$ cat src/rtl/mem_port_arbiter.sv
// Two-requester arbiter (instruction fetch, load/store) for one req/gnt/r_valid memory port.
// Define ARB_ROUND_ROBIN_EN for alternating grants under contention; default is data > instr.
module mem_port_arbiter #(
  parameter int ADDR_W = 32,
  parameter int DATA_W = 32
) (
  input  logic                  CLK,
  input  logic                  RES,
  input  logic                  instr_req,
  input  logic [ADDR_W-1:0]     instr_addr,
  output logic                  instr_gnt,
  output logic                  instr_r_valid,
  output logic [DATA_W-1:0]     instr_rdata,
  input  logic                  data_req,
  input  logic [ADDR_W-1:0]     data_addr,
  input  logic                  data_we,
  input  logic [DATA_W/8-1:0]   data_be,
  input  logic [DATA_W-1:0]     data_wdata,
  output logic                  data_gnt,
  output logic                  data_r_valid,
  output logic [DATA_W-1:0]     data_rdata,
  output logic                  mem_req,
  output logic [ADDR_W-1:0]     mem_addr,
  output logic                  mem_we,
  output logic [DATA_W/8-1:0]   mem_be,
  output logic [DATA_W-1:0]     mem_wdata,
  input  logic                  mem_gnt,
  input  logic                  mem_r_valid,
  input  logic [DATA_W-1:0]     mem_rdata,
  output logic                  arb_busy,
  output logic [3:0]            arb_debug
);

  typedef enum logic [1:0] {
    IDLE     = 2'd0,
    WAIT_GNT = 2'd1,
    WAIT_RSP = 2'd2
  } state_t;

  state_t state;
  logic   owner;   // 0 = instr, 1 = data
  logic   last;    // most recently granted requester
  logic   any_req;
  logic   win;
  logic   sel;
  logic   sel_req;
  logic   rsp;

  always_comb begin
    any_req = instr_req | data_req;
`ifdef ARB_ROUND_ROBIN_EN
    win = (instr_req && data_req) ? ~last : data_req;
`else
    win = data_req;
`endif
    // In IDLE the port follows the live winner; afterwards it is locked to the owner.
    sel     = (state == IDLE) ? win : owner;
    sel_req = sel ? data_req : instr_req;

    mem_req = 1'b0;
    if (!RES) begin
      case (state)
        IDLE:     mem_req = any_req;
        WAIT_GNT: mem_req = sel_req;
        default:  mem_req = 1'b0;
      endcase
    end

    mem_addr  = sel ? data_addr : instr_addr;
    mem_we    = sel & data_we;
    mem_be    = sel ? data_be : '1;
    mem_wdata = sel ? data_wdata : '0;

    instr_gnt = mem_req & mem_gnt & ~sel;
    data_gnt  = mem_req & mem_gnt & sel;

    rsp           = !RES && (state == WAIT_RSP) && mem_r_valid;
    instr_r_valid = rsp & ~owner;
    data_r_valid  = rsp & owner;
    instr_rdata   = mem_rdata;
    data_rdata    = mem_rdata;

    arb_busy  = !RES && (state != IDLE);
    arb_debug = {owner, last, state};
  end

  always_ff @(posedge CLK) begin
    if (RES) begin
      state <= IDLE;
      owner <= 1'b0;
      last  <= 1'b1;
    end else begin
      case (state)
        IDLE: begin
          if (any_req) begin
            owner <= win;
            if (mem_gnt) begin
              last  <= win;
              state <= WAIT_RSP;
            end else begin
              state <= WAIT_GNT;
            end
          end
        end
        WAIT_GNT: begin
          // A request withdrawn before its grant aborts the transaction.
          if (!sel_req) begin
            state <= IDLE;
          end else if (mem_gnt) begin
            last  <= owner;
            state <= WAIT_RSP;
          end
        end
        WAIT_RSP: begin
          if (mem_r_valid) state <= IDLE;
        end
        default: state <= IDLE;
      endcase
    end
  end

endmodule

$ cat config.mk
export PLATFORM = ihp-sg13g2
export DESIGN_NAME = mem_port_arbiter
export DESIGN_NICKNAME = d
export VERILOG_FILES = /design/src/rtl/mem_port_arbiter.sv
export SDC_FILE = /design/constraint.sdc
export NUM_CORES = 1
export LEC_CHECK = 0
export ABC_AREA = 0
export BUFFER_PORTS_ARGS = -buffer_cell sg13g2_buf_2
export CAP_MARGIN = 20
export CORE_ASPECT_RATIO = 1.4
export CORE_UTILIZATION = 25
export CTS_BUF_LIST = sg13g2_buf_2 sg13g2_buf_4 sg13g2_buf_8
export DETAILED_ROUTE_END_ITERATION = 8
export PLACE_DENSITY = 0.76
export SETUP_SLACK_MARGIN = 0.05
export SLEW_MARGIN = 20
export SYNTH_ARGS = -nofsm -noshare
export SYNTH_HDL_FRONTEND = slang
export SYNTH_SLANG_ARGS = --single-unit
$ cat constraint.sdc
create_clock -name CLK -period 0.9 [get_ports CLK]
set_input_delay 0.18 -clock CLK [delete_from_list [all_inputs] [get_ports CLK]]
set_output_delay 0.18 -clock CLK [all_outputs]
set_load 0.03 [all_outputs]
After elaboration in Yosys (flattened, before gate mapping)
Cells that the tools add are included.

Flip-flop bits (word level): 4. Bits of input ports: 139. Logic and storage cells: 48.

Equal/unequal tests: 8. Mux-type cells: 18. Bitwise gates (word level): 9. Reduce and logical (&&, ||, !) cells: 10.

Operators with widths (count): 32-bit 2-to-1 mux (2); 2-bit 2-to-1 mux (5); 2-bit inequality test (second input constant) (5); 1-bit 2-to-1 mux (7); 1-bit AND (6); 2-bit one-hot mux with 3 select lines (1); 5-bit AND reduction (1); 4-bit 2-to-1 mux (1); 1-bit one-hot mux with 2 select lines (2); 2-bit nonzero test (2); 1-bit logical AND (3); 3-bit inequality test (second input constant) (1); 3-bit AND reduction (1); 2-bit by 1-bit == test with 1-bit output (second input constant) (1); 2-bit == test (second input constant) (1); 2-bit logical NOT (1); 1-bit NOT (2); 2-bit AND reduction (1); 1-bit logical NOT (1); 1-bit bitwise OR (1).

Depth between registers and ports, before layout
Gate-level depths: netlist (run 1).

Word-level depth: 7. Mapped depth: 5. Depth with buffers taken out: 4.

Worst setup path after synthesis (run 1)
Ideal clock, no wire load.

Path type: register -> register. Start point: register state[0]. End point: register last. Library setup time: 0.139 ns. Arrival time: 1.062 ns. Path slack: -0.301 ns. Cell stages (with the launch flop): 6. Buffers on the path: 1. Period minus slack after synthesis: 1.201 ns. Cell sequence: dfrbpq_1 -> nor2_2 -> mux2_2 -> buf_16 -> nor4_2 -> a21oi_1.

Cells in the longest elaborated chain, start to end: 5. Elaborated cells on any way between the ends: 11. Classes of those cells: eq/ne: 5; mux: 3; reduce/logical: 3.

Ends and longest elaborated chain: start, declared (RTL line 40) `state_t state;`; start signal, assigned (RTL line 89) `state <= IDLE;`; start signal, assigned (RTL line 99) `state <= WAIT_RSP;`; start signal, assigned (RTL line 101) `state <= WAIT_GNT;`; 2-bit logical NOT (RTL line 57, 93); 1-bit 2-to-1 mux (RTL line 57) `sel = (state == IDLE) ? win : owner;`; 1-bit 2-to-1 mux (RTL line 58) `sel_req = sel ? data_req : instr_req;`; 2-bit inequality test (no source line); 5-bit AND reduction (no source line); end signal, assigned (RTL line 98) `last <= win;`; end signal, assigned (RTL line 110) `last <= owner;`; end, declared (RTL line 42) `logic last;`.

Parallel ways exist; a longest one is shown, timed or not. A chain may end at the register's enable or synchronous reset.

Worst setup path in the final report (run 1)
Start point: register state[1]. End point: output port mem_addr[13].

Cells in the longest elaborated chain, start to end: 3.

Ends and longest elaborated chain: 2-bit logical NOT (RTL line 57); 1-bit 2-to-1 mux (RTL line 57); 32-bit 2-to-1 mux (RTL line 69) `mem_addr = sel ? data_addr : instr_addr;`; end, declared (RTL line 23) `output logic [ADDR_W-1:0] mem_addr,`.

Every way passes these cells.

==> out/qor.csv, run 1 <==
metric,value,unit
share of cells above drive strength 1,85.9,%
Avg WL per Cell,32.8,um
status,"finished, violations left",
fill cell count,434,
later-pin clock latency in the skew report,160,ps
Final Hold Viols,0,
Register-to-Register Path Depth,6,
fin. max-slew vios,0,
1st-pass router iterations,4,
largest family of logic cells by synthesized area,buffers and inverters,
most frequent cell after synthesis,buf_1,
die height,145,um
Max Clock Skew,7.25,ps
core outline area,8280,um^2
worst rel slew slack,94.3,%
hold_buf cts,0,
area share of the leading cell type in the synthesized netlist,26.7,%
TritonCTS clock tree,built,
CP startpoint kind,register,
mux share of post-synthesis cell area,27.7,%
Final #Nets,474,
CP Cell Sequence,"nor2_2, mux2_2, buf_8, buf_16, mux2_2, buf_8",
CP top delay family,multiplexers,
# port buffers,185,
Antenna Cells,0,
CP peak stage delay,210,ps
vias in the first global route,1655,
cell taking the most area after synthesis,mux2_1,
Final Cycle Share,138,%
first-pass GRT wire length,14500,um
largest net degree at the start of global routing,9,
Worst-Margin Slew,143,ps
Max H-tree Level,1,
failing checks,setup timing,
Simple-Gate Fraction of Synth Area,25.1,%
min Tclk post-route,1240,ps
peak fanout along the critical path,7,
#FFs+latches synth,4,
Compound-Gate Fraction of Synth Area,2.59,%
Syn. warnings,1,
All-Layer GR Usage,8.30,%
max_cap viols,0,
total CTS buffers,3,
Crit path buffers/inverters,3,
fin util,56.6,%
critical path depth in cells,6,
max-fanout violation count,0,
Critical Path End Type,output pin,
CP Class,register to output pin,
Final Setup Violations,75,
I/O pins,282,
Place WS,-183,ps
Syn Area/Cell,12.1,um^2
final RePlAce weighted congestion,0.596,
GRT overflow,0,
Vias/cell,4.87,
routing usage on Metal2,21.7,%
FP Rows,28,
ranking of synthesized cells by area,"mux2_1 27%, buf_1 22%, and2_1 14%",
CP required,720,ps
Leak,296,nW
CTS Sinks,4,
unrepaired setup endpoints after global routing,true,
final WL,11000,um
post-route ant nets,0,
"Slowest-stage cell, CP",mux2_2,
Post-route DRC,0,
Initial Util,26.2,%
fin worst setup slack,-343,ps
buffer levels on the longest clock path,2,
Post-Synthesis Cells,179,
initial antenna violation count,0,
post-detail-place hpwl,8620,um
XOR/XNOR share of the synthesized area,0,%
final setup TNS,-21820,ps
Worst Hold Class,input port to register,
WHS,252,ps
"Design Area, Final",4690,um^2
placed cell areas,3540,um^2
CP arrival,1060,ps
DR iter-0 viols,86,
Taps Inserted,0,
DR vias,1625,
global route hottest layer,Metal2,
P per Cell Area,452,nW/um^2
GR Util Metal3,12.2,%
Hold Path Depth,3,
reg2reg setup slack,-50,ps
Root Buffer,buf_4,
Synth cell types,22,
Max VDD drop,3.07,mV
Die ar.,16500,um^2
"Seq/Total Area, Yosys",9.02,%
area delta synth->final,116,%
post-synthesis instance area,2170,um^2
Worst-path clk slew,30,ps
top_reg_cell synth,dfrbpq_1,
Die X,114,um
Metal4 usage,0.222,%
most instantiated cells after synthesis,"66 x buf_1, 33 x and2_1, 32 x mux2_1",
Max Clock Freq,804,MHz
## sequential cells by signal, summed over array words and instances, names as in the netlist
| register | cells |
|---|---|
| state | 2 |
| owner | 1 |
| last | 1 |
## per-stage QoR
| stage | cells | power (mW) |
|---|---|---|
| 6_report | 334 | 2.12 |
| 5_1_grt | 334 | 2.20 |
| 4_1_cts | 329 | 2.04 |
| 3_5_place_dp | 324 | 1.41 |
| 3_3_place_gp | 324 | 1.40 |
| 2_1_floorplan | 182 | 1.23 |
## worst paths after layout
kind / to / startpoint
setup / recovery: mem_addr[13] / state[1]$_SDFFE_PP0P_
hold / removal: state[1]$_SDFFE_PP0P_ / mem_r_valid
setup reg to reg: last$_SDFFE_PP1P_ / state[1]$_SDFFE_PP0P_
hold reg to reg: last$_SDFFE_PP1P_ / last$_SDFFE_PP1P_
## kinds of logic (layout without fill, tap and decap cells)
| kind of cell | count (synthesis) | count (layout) |
|---|---|---|
| flops | 4 | 4 |
| mux | 33 | 33 |
| simple gates | 59 | 59 |
| compound gates | 6 | 6 |
| buf+inv | 76 | 228 |
| other cells | 1 | 4 |
## power breakdown
group / total, mW / internal, mW / switching, mW
registers: 0.259 / 0.254 / 0.00531
clock network: 0.203 / 0.142 / 0.0606
logic: 1.66 / 0.975 / 0.683
## cell usage in the layout (no fill, tap or decap), types with 2 or more instances in the layout
| cell type | count |
|---|---|
| buf_1 | 18 |
| tiehi | 4 |
| buf_16 | 2 |
| a21oi_1 | 2 |
| buf_4 | 27 |
| a21oi_2 | 2 |
| and2_2 | 33 |
| dfrbpq_1 | 2 |
| mux2_2 | 33 |
| nor2_1 | 4 |
| nand2b_1 | 7 |
| inv_1 | 2 |
| nand3b_1 | 3 |
| buf_8 | 59 |
| nor2_2 | 5 |
| buf_2 | 120 |
| dfrbpq_2 | 2 |
## worst reg2reg max path, delay by kind of cell, from the launching register on
family | cells | stage delay (ps)
and+or+nand+nor | 2 | 190
DFF | 1 | 180
AOI/OAI and AO/OA | 1 | 30
buffers and inverters | 2 | 220
muxes | 1 | 210
## metal layers
layer / part of all wire (%) / routed length [um]
Metal2: 55 / 6000
Metal3: 43 / 4720
Metal4: 2.2 / 239
Metal5: 0 / 0
## cell type report
type                            count  area, um^2  share of cell area (%)
Clock buffer                        4        52.6                    1.12
Inverter                            2        10.9                   0.232
Multi-Input combinational cell     98        1350                    28.9
Sequential cell                     4         200                    4.26
Tie cell                            4        29.0                   0.619
Timing Repair Buffer              222        3040                    64.9
## repair_timing
item,in CTS,in global routing
setup endpoints to repair,77,77
gates resized for setup,136,12
setup buffers,3,5
pin swaps,4,5
Note: power is estimated with default switching activity, not from simulation.
==> inputs of run 2 (changes only) <==
- CORE_MARGIN: default -> 24
==> run 2 against run 1 <==
Core utilization rose by 1.3 points. First-iteration DRC count rose by 31%. Highest routed layer unchanged. Clock power barely moved. Sequential power is essentially flat. Register-to-register slack worse by 30 ps. Cell area grew 2.9%. The run still ends with setup timing unresolved. Critical endpoint is now mem_wdata[14]. Setup slack improved by 11 ps. Flip-flop and latch count unchanged. Count of clock-buffer cells in the layout stayed put. Worst hold slack got worse by 11 ps. Clock skew decreased by 2.0 ps. Via count up 0.68%.
==> out/qor.csv, run 2 (synthesized netlist as in run 1, its figures left out) <==
metric,value,unit
status,"finished, violations left",
failing checks,setup timing,
fin worst setup slack,-333,ps
area delta synth->final,122,%
Hold Path Depth,4,
Root Buffer,buf_4,
max-fanout violation count,0,
R2R Path End,last$_SDFFE_PP1P_,
Max H-tree Level,1,
P per Cell Area,456,nW/um^2
max_cap viols,0,
DR WL Metal3,5300,um
post-detail-place hpwl,9610,um
CP Class,register to output pin,
Max Clock Freq,811,MHz
first-pass GRT wire length,15100,um
Vias/cell,4.99,
Initial Util,26.1,%
share of cells above drive strength 1,87.5,%
Place WS,-220,ps
Final Setup Violations,75,
total CTS buffers,3,
reg2reg setup slack,-80,ps
vias in the first global route,1693,
placed cell areas,3520,um^2
FP Rows,28,
"commonest cells after routing, fill and taps aside","120 x buf_2, 78 x buf_8, 33 x mux2_2, 33 x and2_2",
TritonCTS clock tree,built,
post-route ant nets,0,
"Design Area, Final",4820,um^2
Worst-path clk slew,30,ps
Largest register FFs,2,
# port buffers,185,
Routed Metal2 length,6980,um
final WL,12400,um
Final Cycle Share,137,%
worst rel slew slack,95.2,%
Die X,127,um
fin. max-slew vios,0,
I/O pins,282,
min-delay src,RES,
Final Non-Filler Cells,328,
later-pin clock latency in the skew report,160,ps
Max Clock Skew,5.27,ps
GRT overflow,0,
Final Hold Viols,0,
CP startpoint kind,register,
Final #Nets,468,
Critical Path End Type,output pin,
fin util,57.9,%
Regs by FF count,"state: 2 flops, last: 1 flops, owner: 1 flops",
Taps Inserted,0,
Overall Power,2.20,mW
Metal4 WL,119,um
largest net degree at the start of global routing,9,
DR iter-0 viols,113,
buffer levels on the longest clock path,2,
Leak,300,nW
die height,158,um
CP arrival,1050,ps
"commonest non-fill, non-tap cell in the layout",buf_2,
Hold EP,state[0]$_SDFFE_PP0P_,
peak fanout along the critical path,7,
CP required,720,ps
min Tclk post-route,1230,ps
Max VDD drop,2.77,mV
1st-pass router iterations,4,
Post-route DRC,0,
Avg WL per Cell,37.8,um
core outline area,8330,um^2
Antenna Cells,0,
CTS Sinks,4,
initial antenna violation count,0,
Placed Cells incl. Taps,319,
DR vias,1636,
FF-to-FF Start,state[0]$_SDFFE_PP0P_,
most flop-heavy register,state,
unrepaired setup endpoints after global routing,true,
Worst-Margin Slew,119,ps
Worst Hold Class,input port to register,
Die ar.,20100,um^2
Register-to-Register Path Depth,7,
All-Layer GR Usage,7.41,%
final RePlAce weighted congestion,0.643,
[run 2: cell types whose count changed in the layout (fill, tap and decap cells not counted)]
cell and change:
nor2_1 +1, buf_1 -8, nor2_2 -1, buf_4 -17, buf_8 +19, nand2_2 -1
nand2_1 +1
[run 2: where the power goes]
group          internal, mW  total, mW  switching [mW]
Sequential            0.254      0.258         0.00432
Clock                 0.142      0.200          0.0575
Combinational          1.04       1.74           0.703
Total                  1.44       2.20           0.765
[run 2: area by class of cell]
type | instances | area (um^2)
tie cells | 4 | 29.0
repair buffers | 216 | 3180
clock buffers | 4 | 52.6
inverters | 2 | 10.9
flip-flops and latches | 4 | 200
multi-input cells | 98 | 1350
fillers | 418 | 3510
[run 2: metrics by stage]
stage	hold WS (ps)	TNS [ps]
global placement	326	-9800
global route	255	-25910
finish	241	-22260
floorplan	233	-9810
CTS	239	-22850
detailed placement	323	-11520
[run 2: worst max-delay path by stage]
stage / slack (ps) / endpoint / cells after the start / start
floorplan: -200 / last$_SDFFE_PP1P_ / 5 / state[1]$_SDFFE_PP0P_
global placement: -190 / mem_addr[17] / 6 / state[1]$_SDFFE_PP0P_
detailed placement: -220 / mem_we / 7 / state[1]$_SDFFE_PP0P_
CTS: -350 / instr_gnt / 6 / state[0]$_SDFFE_PP0P_
global route: -400 / instr_gnt / 6 / state[0]$_SDFFE_PP0P_
finish: -330 / mem_wdata[14] / 7 / state[0]$_SDFFE_PP0P_
[run 2: worst max-delay path: stages, from the launching register on]
cell and delay (ps):
dfrbpq_2 180, nor2_2 70, mux2_2 210, buf_8 100, buf_1 80, buf_2 90
and2_2 90, buf_8 80
[run 2: per-layer routing]
metal | GRT usage [%] | part of all wire (%) | vias to the layer above
Metal1 | - | - | 811
Metal2 | 19.1 | 56 | 795
Metal3 | 11.5 | 43 | 30
Metal4 | 0.0239 | 0.96 | 0
Metal5 | 0 | 0 | -
[run 2: what timing repair did]
action | 4_1_cts | 5_1_grt
gates resized for setup | 111 | 54
pin swaps | 3 | 2
endpoints found under the setup margin | 78 | 78
setup buffers | 9 | 3
hold endpoints to repair | 0 | 0
hold buffers | 0 | 0
==> inputs of run 3 (changes only) <==
- CORE_UTILIZATION: 25 -> 30
- PLACE_DENSITY: 0.76 -> 0.86
- clock period: 0.9 -> 1.6 ns (I/O delays scaled with it)
==> run 3 against run 2 <==
The run now ends clean. Via count shrank 8.9%. Global-route usage rose by 0.095 points. Count of clock-buffer cells in the layout fell by 1. Die area down 11%. Worst hold slack better by 83 ps. First-iteration DRC count is 48% lower. Clock skew fell by 3.6 ps. Non-clock buffer count decreased by 14. Combinational power decreased by 65%. Cell area is 30% lower.
==> out/qor.csv, run 3 (synthesized netlist as in run 1, its figures left out) <==
metric,value,unit
worst rel slew slack,92.9,%
Antenna Cells,0,
"commonest cells after routing, fill and taps aside","186 x buf_2, 33 x and2_1, 32 x mux2_1",
DR iter-0 viols,59,
min Tclk post-route,1510,ps
Worst-path clk slew,30,ps
DR WL Metal3,4740,um
final WL,10600,um
most flop-heavy register,state,
P per Cell Area,255,nW/um^2
Worst-Margin Slew,177,ps
largest net degree at the start of global routing,9,
vias in the first global route,1619,
CP startpoint kind,register,
core outline area,6760,um^2
R2R Path End,last$_SDFFE_PP1P_,
"commonest non-fill, non-tap cell in the layout",buf_2,
peak fanout along the critical path,7,
Initial Util,32.1,%
TritonCTS clock tree,built,
I/O pins,282,
Vias/cell,4.76,
Critical Path End Type,output pin,
min-delay src,RES,
CP required,1280,ps
hold_buf cts,0,
# port buffers,185,
total CTS buffers,3,
Avg WL per Cell,34.0,um
DR vias,1490,
final RePlAce weighted congestion,0.612,
post-route ant nets,0,
CTS Sinks,4,
GRT overflow,0,
unrepaired setup endpoints after global routing,true,
fill cell count,437,
Die X,120,um
Final Setup Violations,0,
FF-to-FF Start,state[0]$_SDFFE_PP0P_,
die height,149,um
Max Clock Freq,663,MHz
status,"complete, no violations",
Final Cycle Share,94.2,%
max_cap viols,0,
Largest register FFs,2,
Metal4 WL,48,um
Hold EP,state[1]$_SDFFE_PP0P_,
WHS,323,ps
1st-pass router iterations,4,
Taps Inserted,0,
Worst Hold Class,input port to register,
buffer levels on the longest clock path,2,
initial antenna violation count,0,
final setup TNS,0,ps
CP Cell Sequence,"nor2_2, mux2_2, buf_8, buf_2, mux2_1, buf_4",
All-Layer GR Usage,7.51,%
Register-to-Register Path Depth,5,
FP Rows,25,
share of cells above drive strength 1,64.2,%
Routed Metal2 length,5860,um
Max VDD drop,0.939,mV
reg2reg setup slack,610,ps
later-pin clock latency in the skew report,160,ps
area delta synth->final,54.6,%
Leak,236,nW
Post-route DRC,0,
Root Buffer,buf_4,
Final #Nets,454,
post-detail-place hpwl,9690,um
Hold Path Depth,2,
Max H-tree Level,1,
fin. max-slew vios,0,
Max Clock Skew,1.64,ps
Die ar.,17800,um^2
CP Class,register to output pin,
Final Hold Viols,0,
first-pass GRT wire length,13700,um
max-fanout violation count,0,
Regs by FF count,"state: 2 flops, last: 1 flops, owner: 1 flops",
CP arrival,1190,ps
"Slowest-stage cell, CP",mux2_2,
CP peak stage delay,250,ps
[run 3: worst max-delay path, delay by kind of cell, from the launching register on]
| family | cells | cell delay [ps] |
|---|---|---|
| buffers and inverters | 3 | 340 |
| flip-flops | 1 | 210 |
| AND/OR/NAND/NOR | 1 | 90 |
| multiplexers | 2 | 400 |
[run 3: power by group]
group	total [mW]	switching, mW	internal (mW)
Sequential	0.147	0.00395	0.143
Clock	0.0981	0.0299	0.0681
Combinational	0.613	0.327	0.286
[run 3: area by class of cell]
class	count	area (um^2)	share of cell area (%)
timing repair buffer	202	1870	55.8
inverter	2	10.9	0.324
multi-input combinational	98	1200	35.8
tie	4	29.0	0.864
clock buffer	3	43.5	1.30
sequential	4	200	5.94
[run 3: timing repair]
item / in CTS / in global routing
pin swaps: 1 / 0
endpoints found under the setup margin: 46 / 49
setup buffers: 2 / 1
resized for setup: 2 / 10
[run 3: through the flow]
| stage | area (um^2) | total power, mW | cells | util (%) | setup WS (ps) |
|---|---|---|---|---|---|
| CTS | 3310 | 0.850 | 312 | 48.9 | 58.4 |
| global route | 3360 | 0.905 | 313 | 49.7 | 35.6 |
| floorplan | 2190 | 0.661 | 182 | - | 291 |
| detailed placement | 3240 | 0.745 | 307 | 47.9 | 119 |
| finish | 3360 | 0.858 | 313 | 49.7 | 92.7 |
| global placement | 3240 | 0.736 | 307 | 47.9 | 158 |
[run 3: layer usage]
layer	up-vias	track usage (%)	part of all wire, %
Metal1	777	-	-
Metal5	-	0	0
Metal3	15	12.8	45
Metal4	0	0.0265	0.45
Metal2	698	17.7	55
[run 3: worst max-delay path by stage]
| stage | to | from | cells after the start |
|---|---|---|---|
| after floorplan | instr_gnt | state[0]$_SDFFE_PP0P_ | 4 |
| after global placement | mem_addr[22] | data_req | 6 |
| after detailed placement | mem_addr[25] | data_req | 6 |
| after CTS | mem_addr[3] | state[0]$_SDFFE_PP0P_ | 6 |
| after global routing | mem_addr[3] | state[0]$_SDFFE_PP0P_ | 6 |
| final | mem_addr[2] | state[0]$_SDFFE_PP0P_ | 6 |
